--- src/rtl/ctrl_pkg.sv ---
// Shared encodings for the multi-cycle MIPS-subset controller:
// opcodes, FSM states, ALUOp / ALUSrcB / PCSource codes and the control bundle.
package ctrl_pkg;

  localparam int OPC_W = 6;
  localparam int ST_W  = 4;

  localparam logic [OPC_W-1:0] OP_R    = 6'h00;
  localparam logic [OPC_W-1:0] OP_J    = 6'h02;
  localparam logic [OPC_W-1:0] OP_BEQ  = 6'h04;
  localparam logic [OPC_W-1:0] OP_BNE  = 6'h05;
  localparam logic [OPC_W-1:0] OP_ADDI = 6'h08;
  localparam logic [OPC_W-1:0] OP_SLTI = 6'h0A;
  localparam logic [OPC_W-1:0] OP_LW   = 6'h23;
  localparam logic [OPC_W-1:0] OP_SW   = 6'h2B;

  typedef enum logic [ST_W-1:0] {
    S_IDLE     = 4'd0,
    S_FETCH    = 4'd1,
    S_DECODE   = 4'd2,
    S_MEM_ADDR = 4'd3,
    S_MEM_RD   = 4'd4,
    S_MEM_WB   = 4'd5,
    S_MEM_WR   = 4'd6,
    S_R_EXEC   = 4'd7,
    S_R_WB     = 4'd8,
    S_I_EXEC   = 4'd9,
    S_I_WB     = 4'd10,
    S_BRANCH   = 4'd11,
    S_JUMP     = 4'd12
  } state_e;

  typedef enum logic [2:0] {
    ALU_ADD   = 3'b000,
    ALU_SUB   = 3'b001,
    ALU_RTYPE = 3'b010,
    ALU_SLT   = 3'b011
  } alu_op_e;

  localparam logic [1:0] SRCB_RT     = 2'd0;
  localparam logic [1:0] SRCB_FOUR   = 2'd1;
  localparam logic [1:0] SRCB_IMM    = 2'd2;
  localparam logic [1:0] SRCB_IMM_SH = 2'd3;

  localparam logic [1:0] PCSRC_ALU    = 2'd0;
  localparam logic [1:0] PCSRC_ALUOUT = 2'd1;
  localparam logic [1:0] PCSRC_JUMP   = 2'd2;

  typedef struct packed {
    logic       pc_write;
    logic       pc_write_cond;
    logic       branch_ne;
    logic       iord;
    logic       mem_read;
    logic       mem_write;
    logic       ir_write;
    logic       mem_to_reg;
    logic       reg_dst;
    logic       reg_write;
    logic       alu_src_a;
    logic [1:0] alu_src_b;
    logic [2:0] alu_op;
    logic [1:0] pc_source;
    logic       illegal;
    logic       retire;
  } ctrl_t;

  function automatic logic op_legal(input logic [OPC_W-1:0] op);
    return op == OP_R    || op == OP_J    ||
           op == OP_BEQ  || op == OP_BNE  ||
           op == OP_ADDI || op == OP_SLTI ||
           op == OP_LW   || op == OP_SW;
  endfunction

endpackage

--- src/rtl/mc_out_decode.sv ---
// Combinational state + opcode -> control-vector decode.
// Ports: state_i, opcode_i, mem_ready_i in; ctrl_o (full control bundle) out.
module mc_out_decode
  import ctrl_pkg::*;
(
  input  state_e           state_i,
  input  logic [OPC_W-1:0] opcode_i,
  input  logic             mem_ready_i,
  output ctrl_t            ctrl_o
);

  always_comb begin
    ctrl_o = '0;
    case (state_i)
      S_FETCH: begin
        ctrl_o.mem_read  = 1'b1;
        ctrl_o.alu_src_b = SRCB_FOUR;
        ctrl_o.alu_op    = ALU_ADD;
        ctrl_o.pc_source = PCSRC_ALU;
        // PC+4 and IR only commit once the fetch word is actually there
        ctrl_o.ir_write  = mem_ready_i;
        ctrl_o.pc_write  = mem_ready_i;
      end
      S_DECODE: begin
        ctrl_o.alu_src_b = SRCB_IMM_SH;
        ctrl_o.alu_op    = ALU_ADD;
        ctrl_o.illegal   = !op_legal(opcode_i);
      end
      S_MEM_ADDR: begin
        ctrl_o.alu_src_a = 1'b1;
        ctrl_o.alu_src_b = SRCB_IMM;
        ctrl_o.alu_op    = ALU_ADD;
      end
      S_MEM_RD: begin
        ctrl_o.mem_read = 1'b1;
        ctrl_o.iord     = 1'b1;
      end
      S_MEM_WB: begin
        ctrl_o.reg_write  = 1'b1;
        ctrl_o.mem_to_reg = 1'b1;
        ctrl_o.retire     = 1'b1;
      end
      S_MEM_WR: begin
        ctrl_o.mem_write = 1'b1;
        ctrl_o.iord      = 1'b1;
        ctrl_o.retire    = mem_ready_i;
      end
      S_R_EXEC: begin
        ctrl_o.alu_src_a = 1'b1;
        ctrl_o.alu_src_b = SRCB_RT;
        ctrl_o.alu_op    = ALU_RTYPE;
      end
      S_R_WB: begin
        ctrl_o.reg_write = 1'b1;
        ctrl_o.reg_dst   = 1'b1;
        ctrl_o.retire    = 1'b1;
      end
      S_I_EXEC: begin
        ctrl_o.alu_src_a = 1'b1;
        ctrl_o.alu_src_b = SRCB_IMM;
        ctrl_o.alu_op    = (opcode_i == OP_SLTI) ? ALU_SLT : ALU_ADD;
      end
      S_I_WB: begin
        ctrl_o.reg_write = 1'b1;
        ctrl_o.retire    = 1'b1;
      end
      S_BRANCH: begin
        ctrl_o.alu_src_a     = 1'b1;
        ctrl_o.alu_src_b     = SRCB_RT;
        ctrl_o.alu_op        = ALU_SUB;
        ctrl_o.pc_write_cond = 1'b1;
        ctrl_o.pc_source     = PCSRC_ALUOUT;
        ctrl_o.branch_ne     = (opcode_i == OP_BNE);
        ctrl_o.retire        = 1'b1;
      end
      S_JUMP: begin
        ctrl_o.pc_write  = 1'b1;
        ctrl_o.pc_source = PCSRC_JUMP;
        ctrl_o.retire    = 1'b1;
      end
      default: ctrl_o = '0;
    endcase
  end

endmodule

--- src/rtl/multicycle_ctrl.sv ---
// Multi-cycle MIPS-subset control FSM: sequences fetch/decode/exec/mem/wb.
// Ports: clk_i, rst_i (async active-low), opcode_i, mem_ready_i in; datapath controls, state_o, illegal_o, retire_o out.
module multicycle_ctrl
  import ctrl_pkg::*;
#(
  parameter int OPC_W = 6,
  parameter int ST_W  = 4
) (
  input  logic             clk_i,
  input  logic             rst_i,
  input  logic [OPC_W-1:0] opcode_i,
  input  logic             mem_ready_i,
  output logic             pc_write_o,
  output logic             pc_write_cond_o,
  output logic             branch_ne_o,
  output logic             iord_o,
  output logic             mem_read_o,
  output logic             mem_write_o,
  output logic             ir_write_o,
  output logic             mem_to_reg_o,
  output logic             reg_dst_o,
  output logic             reg_write_o,
  output logic             alu_src_a_o,
  output logic [1:0]       alu_src_b_o,
  output logic [2:0]       alu_op_o,
  output logic [1:0]       pc_source_o,
  output logic [ST_W-1:0]  state_o,
  output logic             illegal_o,
  output logic             retire_o
);

  state_e state_q, state_d;
  ctrl_t  ctrl;
  logic [5:0] op;

  assign op = 6'(opcode_i);

  always_ff @(posedge clk_i or negedge rst_i) begin
    if (!rst_i) state_q <= S_IDLE;
    else        state_q <= state_d;
  end

  always_comb begin
    state_d = S_FETCH;
    case (state_q)
      S_IDLE:   state_d = S_FETCH;
      S_FETCH:  state_d = mem_ready_i ? S_DECODE : S_FETCH;
      S_DECODE: begin
        case (op)
          OP_LW, OP_SW:     state_d = S_MEM_ADDR;
          OP_R:             state_d = S_R_EXEC;
          OP_ADDI, OP_SLTI: state_d = S_I_EXEC;
          OP_BEQ, OP_BNE:   state_d = S_BRANCH;
          OP_J:             state_d = S_JUMP;
          default:          state_d = S_FETCH;
        endcase
      end
      S_MEM_ADDR: state_d = (op == OP_SW) ? S_MEM_WR : S_MEM_RD;
      S_MEM_RD:   state_d = mem_ready_i ? S_MEM_WB : S_MEM_RD;
      S_MEM_WR:   state_d = mem_ready_i ? S_FETCH : S_MEM_WR;
      S_R_EXEC:   state_d = S_R_WB;
      S_I_EXEC:   state_d = S_I_WB;
      default:    state_d = S_FETCH;
    endcase
  end

  // Outputs decode straight from state_q, so an async reset clears
  // any in-flight strobe without waiting for a clock edge.
  mc_out_decode u_dec (
    .state_i     (state_q),
    .opcode_i    (op),
    .mem_ready_i (mem_ready_i),
    .ctrl_o      (ctrl)
  );

  assign pc_write_o      = ctrl.pc_write;
  assign pc_write_cond_o = ctrl.pc_write_cond;
  assign branch_ne_o     = ctrl.branch_ne;
  assign iord_o          = ctrl.iord;
  assign mem_read_o      = ctrl.mem_read;
  assign mem_write_o     = ctrl.mem_write;
  assign ir_write_o      = ctrl.ir_write;
  assign mem_to_reg_o    = ctrl.mem_to_reg;
  assign reg_dst_o       = ctrl.reg_dst;
  assign reg_write_o     = ctrl.reg_write;
  assign alu_src_a_o     = ctrl.alu_src_a;
  assign alu_src_b_o     = ctrl.alu_src_b;
  assign alu_op_o        = ctrl.alu_op;
  assign pc_source_o     = ctrl.pc_source;
  assign illegal_o       = ctrl.illegal;
  assign retire_o        = ctrl.retire;
  assign state_o         = ST_W'(state_q);

endmodule

--- config.mk ---
export PLATFORM = ihp-sg13g2
export DESIGN_NAME = multicycle_ctrl
export DESIGN_NICKNAME = d
export VERILOG_FILES = /design/src/rtl/ctrl_pkg.sv /design/src/rtl/mc_out_decode.sv /design/src/rtl/multicycle_ctrl.sv
export SDC_FILE = /design/constraint.sdc
export NUM_CORES = 1
export LEC_CHECK = 0
export ABC_CLOCK_PERIOD_IN_PS = 800
export BUFFER_PORTS_ARGS = -buffer_cell sg13g2_buf_4
export CORE_AREA = 18 18 81 84
export CTS_CLUSTER_DIAMETER = 30
export DETAILED_ROUTE_END_ITERATION = 10
export DIE_AREA = 0 0 99 102
export PLACE_DENSITY = 0.53
export SLEW_MARGIN = 5
export SYNTH_ARGS = -nofsm -noshare
export SYNTH_HDL_FRONTEND = slang
export SYNTH_SLANG_ARGS = --single-unit
--- constraint.sdc ---
create_clock -name clk_i -period 0.8 [get_ports clk_i]
set_input_delay 0.12 -clock clk_i [delete_from_list [all_inputs] [get_ports clk_i]]
set_output_delay 0.12 -clock clk_i [all_outputs]
set_load 0.005 [all_outputs]
### After elaboration in Yosys (flattened, before gate mapping)

Index checks and enable logic that the tools add are counted.

| storage, ports and cells | value |
|---|---|
| output and inout port bits | 24 |
| word-level logic and storage cells | 58 |
| register bits after elaboration | 4 |
| bits of input ports | 9 |

| operators by class | value |
|---|---|
| reductions and logical operators | 17 |
| multiplexer cells | 21 |
| eq/ne operators | 19 |

Operator list:

| operator | count |
|---|---|
| $pmux 5 s6 | 1 |
| $pmux 4 s7 | 1 |
| $eq 4x4->1 const B | 5 |
| $pmux 4 s5 | 1 |
| $eq 4x3->1 const B | 4 |
| $eq 6x3->1 const B | 2 |
| $eq 6x4->1 const B | 2 |
| $eq 6x6->1 const B | 2 |
| $mux 1 | 10 |
| $reduce_or 2->1 | 5 |
| $eq 4x2->1 const B | 2 |
| $mux 2 | 4 |
| $logic_or 1x1->1 | 7 |
| $eq 6x2->1 const B | 1 |
| $logic_not 6->1 | 1 |
| $reduce_or 5->1 | 1 |
| $eq 4x1->1 const B | 1 |
| $pmux 1 s2 | 2 |
| $pmux 2 s2 | 1 |
| $reduce_or 4->1 | 1 |
| $mux 3 | 1 |
| $reduce_or 3->1 | 1 |
| $logic_not 1->1 | 1 |

### Depth between registers and ports, before layout

| logic depth | value |
|---|---|
| word-level depth | 10 |
| mapped depth | 5 |
| gate-level depth less buffers | 4 |

### By module

A second synthesis with hierarchy kept.

| second synthesis, totals | value |
|---|---|
| cell total of the unflattened synthesis | 90 |
| area, all modules | 1035.8 µm² |

Modules (own cells, without submodules):

| module | instances | area each (µm²) | cells each | sequential area each (µm²) |
|---|---|---|---|---|
| multicycle_ctrl | 1 | 538.7 | 38 | 196.0 |
| mc_out_decode | 1 | 497.1 | 52 | 0.0 |

### Worst setup path before layout

No wires, ideal clock.

| timing path | value |
|---|---|
| path type | flip-flop to output port |
| start | register state_q[3] (netlist: state_o[3]) |
| end | output branch_ne_o |
| slack | -0.019 ns |
| path buffers | 1 |
| data arrival time | 0.699 ns |
| data required time | 0.680 ns |
| stages on the path, launching flop included | 5 |
| cells stage by stage | dfrbpq_1 buf_8 nor2b_2 and3_1 and4_1 |

| between the ends | value |
|---|---|
| cells in the longest elaborated chain, start to end | 2 |

Ends and longest elaborated chain:

| what | RTL line | RTL |
|---|---|---|
| start, declared | multicycle_ctrl.sv:32 | `state_e state_q, state_d;` |
| start signal, assigned | multicycle_ctrl.sv:40 | `else state_q <= state_d;` |
| $eq 4x4->1 | mc_out_decode.sv:14 | `case (state_i)` |
| $mux 2 | mc_out_decode.sv:14 |  |
| end, declared | multicycle_ctrl.sv:15 | `output logic branch_ne_o,` |

Every way passes these cells.

### Final worst setup path

| timing path | value |
|---|---|
| start | register state_q[2] (netlist: state_o[2]) |
| end | output branch_ne_o |

Same word-level chain as after synthesis.

==> impl_metrics.env <==
export IMPL_intPower_mw=1.76
export IMPL_drcViolationCount=0
export IMPL_power_leakage_nw=137
export IMPL_worstMarginPinSlew_ns=0.147
export IMPL_worst_ep_required_time_ns=0.68
export IMPL_syn_avg_cell_area_um2=11.5
export IMPL_cts_buffers=3
export IMPL_coreArea_um2=4010
export IMPL_ys_top_cells_by_count="and2_1 (11), nor2_1 (11), nor3_1 (7), nor2b_1 (6)"
export IMPL_cts_tree="done"
export IMPL_synthToLayoutAreaGrowth_pct=118
export IMPL_slowest_stage="dfrbpq_2"
export IMPL_drt_iter0_drc=47
export IMPL_yosys_warnings=1
export IMPL_finalCriticalPeriod_ns=1.01
export IMPL_die_w_um=99
export IMPL_vias=859
export IMPL_root_buffer="buf_2"
export IMPL_cts_hold_buf=0
export IMPL_netlist_area_leader_share_pct=19.8
export IMPL_largest_reg_flops=4
export IMPL_peakVddDrop_uv=10800
export IMPL_p_clk_share_pct=5.5
export IMPL_antennaDiodeCount=0
export IMPL_start_util_pct=24.7
export IMPL_dpl_worst_slack_ns=-0.108
export IMPL_cp_cell_sequence="buf_2, nor2b_2, and3_1, and4_1, buf_4"
export IMPL_htreeDepth=1
export IMPL_path_class="register to primary output"
export IMPL_critical_path_peak_fanout=6
export IMPL_multi_input_area_um2=777
export IMPL_grt_remaining_overflow=0
export IMPL_clk_latency_ns=0.14
export IMPL_synth_seq_cells=4
export IMPL_routabilityCongestion=0.481
export IMPL_finalPower_mw=2.66
export IMPL_finClkSkew_ns=0.00809
export IMPL_grt_setup_unrepaired="yes"
export IMPL_cts_buffer_depth=2
export IMPL_clock_sinks=4
export IMPL_comb_power_share_pct=76.1
export IMPL_yosysUniqueCellTypes=26
export IMPL_worst_ep_arrival_time_ns=0.89
export IMPL_ant_nets=0
export IMPL_clk_pin_slew_ns=0.04
export IMPL_worst_setup_path_start_kind="register"
export IMPL_grt_pass1_vias=893
export IMPL_yosysTopAreaCell="dfrbpq_1"
export IMPL_hold_viol=0
export IMPL_min_path_type="input port to asynchronous set/reset pin"
export IMPL_pwr_share_seq_pct=18.4
export IMPL_drv_slew=0
export IMPL_ys_flop_type="dfrbpq_1"
export IMPL_io_buffers=31
export IMPL_drv_cap=0
export IMPL_drt_wl_total_um=3580
export IMPL_slew_headroom_pct=94.2
export IMPL_setup_violations=23
export IMPL_synth_fp_nets=95
export IMPL_max_freq_mhz=987
export IMPL_rows=17
export IMPL_synthCells=86
export IMPL_finalWorstSetupSlack_ns=-0.214
export IMPL_p_switching_mw=0.893
export IMPL_fill_cells=250
export IMPL_layout_nets=181
export IMPL_drv_fanout=0
export IMPL_end_kind="primary output"
export IMPL_grt_pass1_wl_um=5400
export IMPL_vias_per_cell=5.02
export IMPL_drtPass1Iterations=4
export IMPL_place_hpwl_um=2590
export IMPL_die_area_um2=10100
export IMPL_synthTopCellsByArea="dfrbpq_1 (20%), and2_1 (10%), nor2_1 (8.1%)"
export IMPL_p_sw_share_pct=33.6
export IMPL_status="complete, but fails checks"
export IMPL_ios=33
export IMPL_grt_max_degree=9
export IMPL_drive_above_1_share_pct=49.7
export IMPL_timing_final_crit_share_pct=127
export IMPL_grt_usage_pct=4.67
export IMPL_seqCellArea_um2=203
export IMPL_crit_path_max_incr_delay_ns=0.23
export IMPL_detail_route_wl_per_cell_um=20.9
export IMPL_antenna_found_initial=0
export IMPL_syn_area_um2=989
export IMPL_failed_checks="negative setup slack"
export IMPL_tapCellCount=0
export IMPL_synth_seq_area_share_pct=19.8
export IMPL_powerDensity_nw_per_um2=1240
export IMPL_fp_dieH_um=102
## cell type report
type,count,area share (%)
flip-flops and latches,4,9.44
multi-input cells,71,36.1
tie cells,1,0.337
clock buffers,4,1.60
inverters,4,1.10
repair buffers,87,51.4
## cell families (layout without fill, tap and decap cells)
family / count (synthesis) / in the layout / share of synthesized area (%)
compound gates: 14 / 14 / 14.7
xor+xnor: 1 / 1 / 1.47
buf+inv: 10 / 95 / 10.3
flops: 4 / 4 / 19.8
mux: 1 / 1 / 1.84
other cells: 1 / 1 / 0.734
simple gates: 55 / 55 / 51.2
## routing by layer
| metal | track usage [%] | wire [µm] | vias to the layer above |
|---|---|---|---|
| Metal5 | 0 | 0 | - |
| Metal4 | 0 | 44 | 0 |
| Metal3 | 7.28 | 1400 | 14 |
| Metal2 | 11.8 | 2140 | 387 |
| Metal1 | - | - | 458 |
## worst max-delay path: cells and delay by family (launching register included)
family                 cells  cell delay, ns
and+or+nand+nor            3            0.35
DFF                        1            0.23
buffers and inverters      2            0.19
## final timing paths
path / from / endpoint / slack (ns) / depth (start not counted)
min reg2reg: state_o[3]$_DFF_PN0_ / state_o[2]$_DFF_PN0_ / 0.41 / 2
min: rst_i / state_o[0]$_DFF_PN0_ / 0.16 / 1
max in group asynchronous: rst_i / state_o[3]$_DFF_PN0_ / 0.61 / 1
max reg2reg: state_o[2]$_DFF_PN0_ / state_o[1]$_DFF_PN0_ / -0.09 / 6
max: state_o[2]$_DFF_PN0_ / branch_ne_o / -0.21 / 5
min in group clk_i: mem_ready_i / state_o[0]$_DFF_PN0_ / 0.21 / 3
## power groups by stage
| stage | clock, mW | sequential [mW] | combinational [mW] |
|---|---|---|---|
| 2_1_floorplan | 0 | 0.436 | 0.633 |
| 3_3_place_gp | 0 | 0.457 | 1.35 |
| 3_5_place_dp | 0 | 0.455 | 1.36 |
| 4_1_cts | 0.144 | 0.471 | 1.63 |
| 5_1_grt | 0.160 | 0.504 | 2.17 |
| 6_report | 0.146 | 0.490 | 2.02 |
## placed cells by master (no fill, tap or decap)
| master | count |
|---|---|
| buf_1 | 35 |
| buf_4 | 23 |
| buf_2 | 17 |
| buf_8 | 15 |
| and2_1 | 8 |
| nor2b_2 | 7 |
| nor2_1 | 7 |
| nor2_2 | 6 |
| nor3_2 | 5 |
| o21ai_1 | 5 |
| nand2b_1 | 4 |
| dfrbpq_2 | 4 |
| and2_2 | 3 |
| and3_1 | 3 |
| inv_1 | 3 |
| a21oi_1 | 3 |
| a221oi_1 | 2 |
| nand2_1 | 2 |
| nor3_1 | 2 |
| a22oi_1 | 2 |
| and4_1 | 2 |
| or2_1 | 2 |
| inv_2 | 1 |
| nand3b_1 | 1 |
| nand2_2 | 1 |
| nand2b_2 | 1 |
| a21oi_2 | 1 |
| xor2_1 | 1 |
| mux2_1 | 1 |
| a21o_1 | 1 |
| nand3_1 | 1 |
| tielo | 1 |
| buf_16 | 1 |
## what timing repair did
| item | 4_1_cts | 5_1_grt |
|---|---|---|
| gates cloned | 0 | 0 |
| pin swaps | 7 | 9 |
| setup buffers | 10 | 8 |
| endpoints found under the setup margin | 25 | 25 |
| gates resized for setup | 32 | 30 |
## stage by stage
step                      std cells  hold WS [ns]  area, µm²  TNS [ns]  utilization [%]
after CTS                       166         0.166       1920     -2.48             47.8
after global placement          156         0.313       1690    -0.927             42.2
after global routing            171         0.155       2150     -4.28             53.7
after detailed placement        156         0.313       1690    -0.851             42.2
final                           171         0.164       2150     -2.99             53.7
after floorplan                  86         0.217        991         0                -
Note: power is estimated with default switching activity, not from simulation.
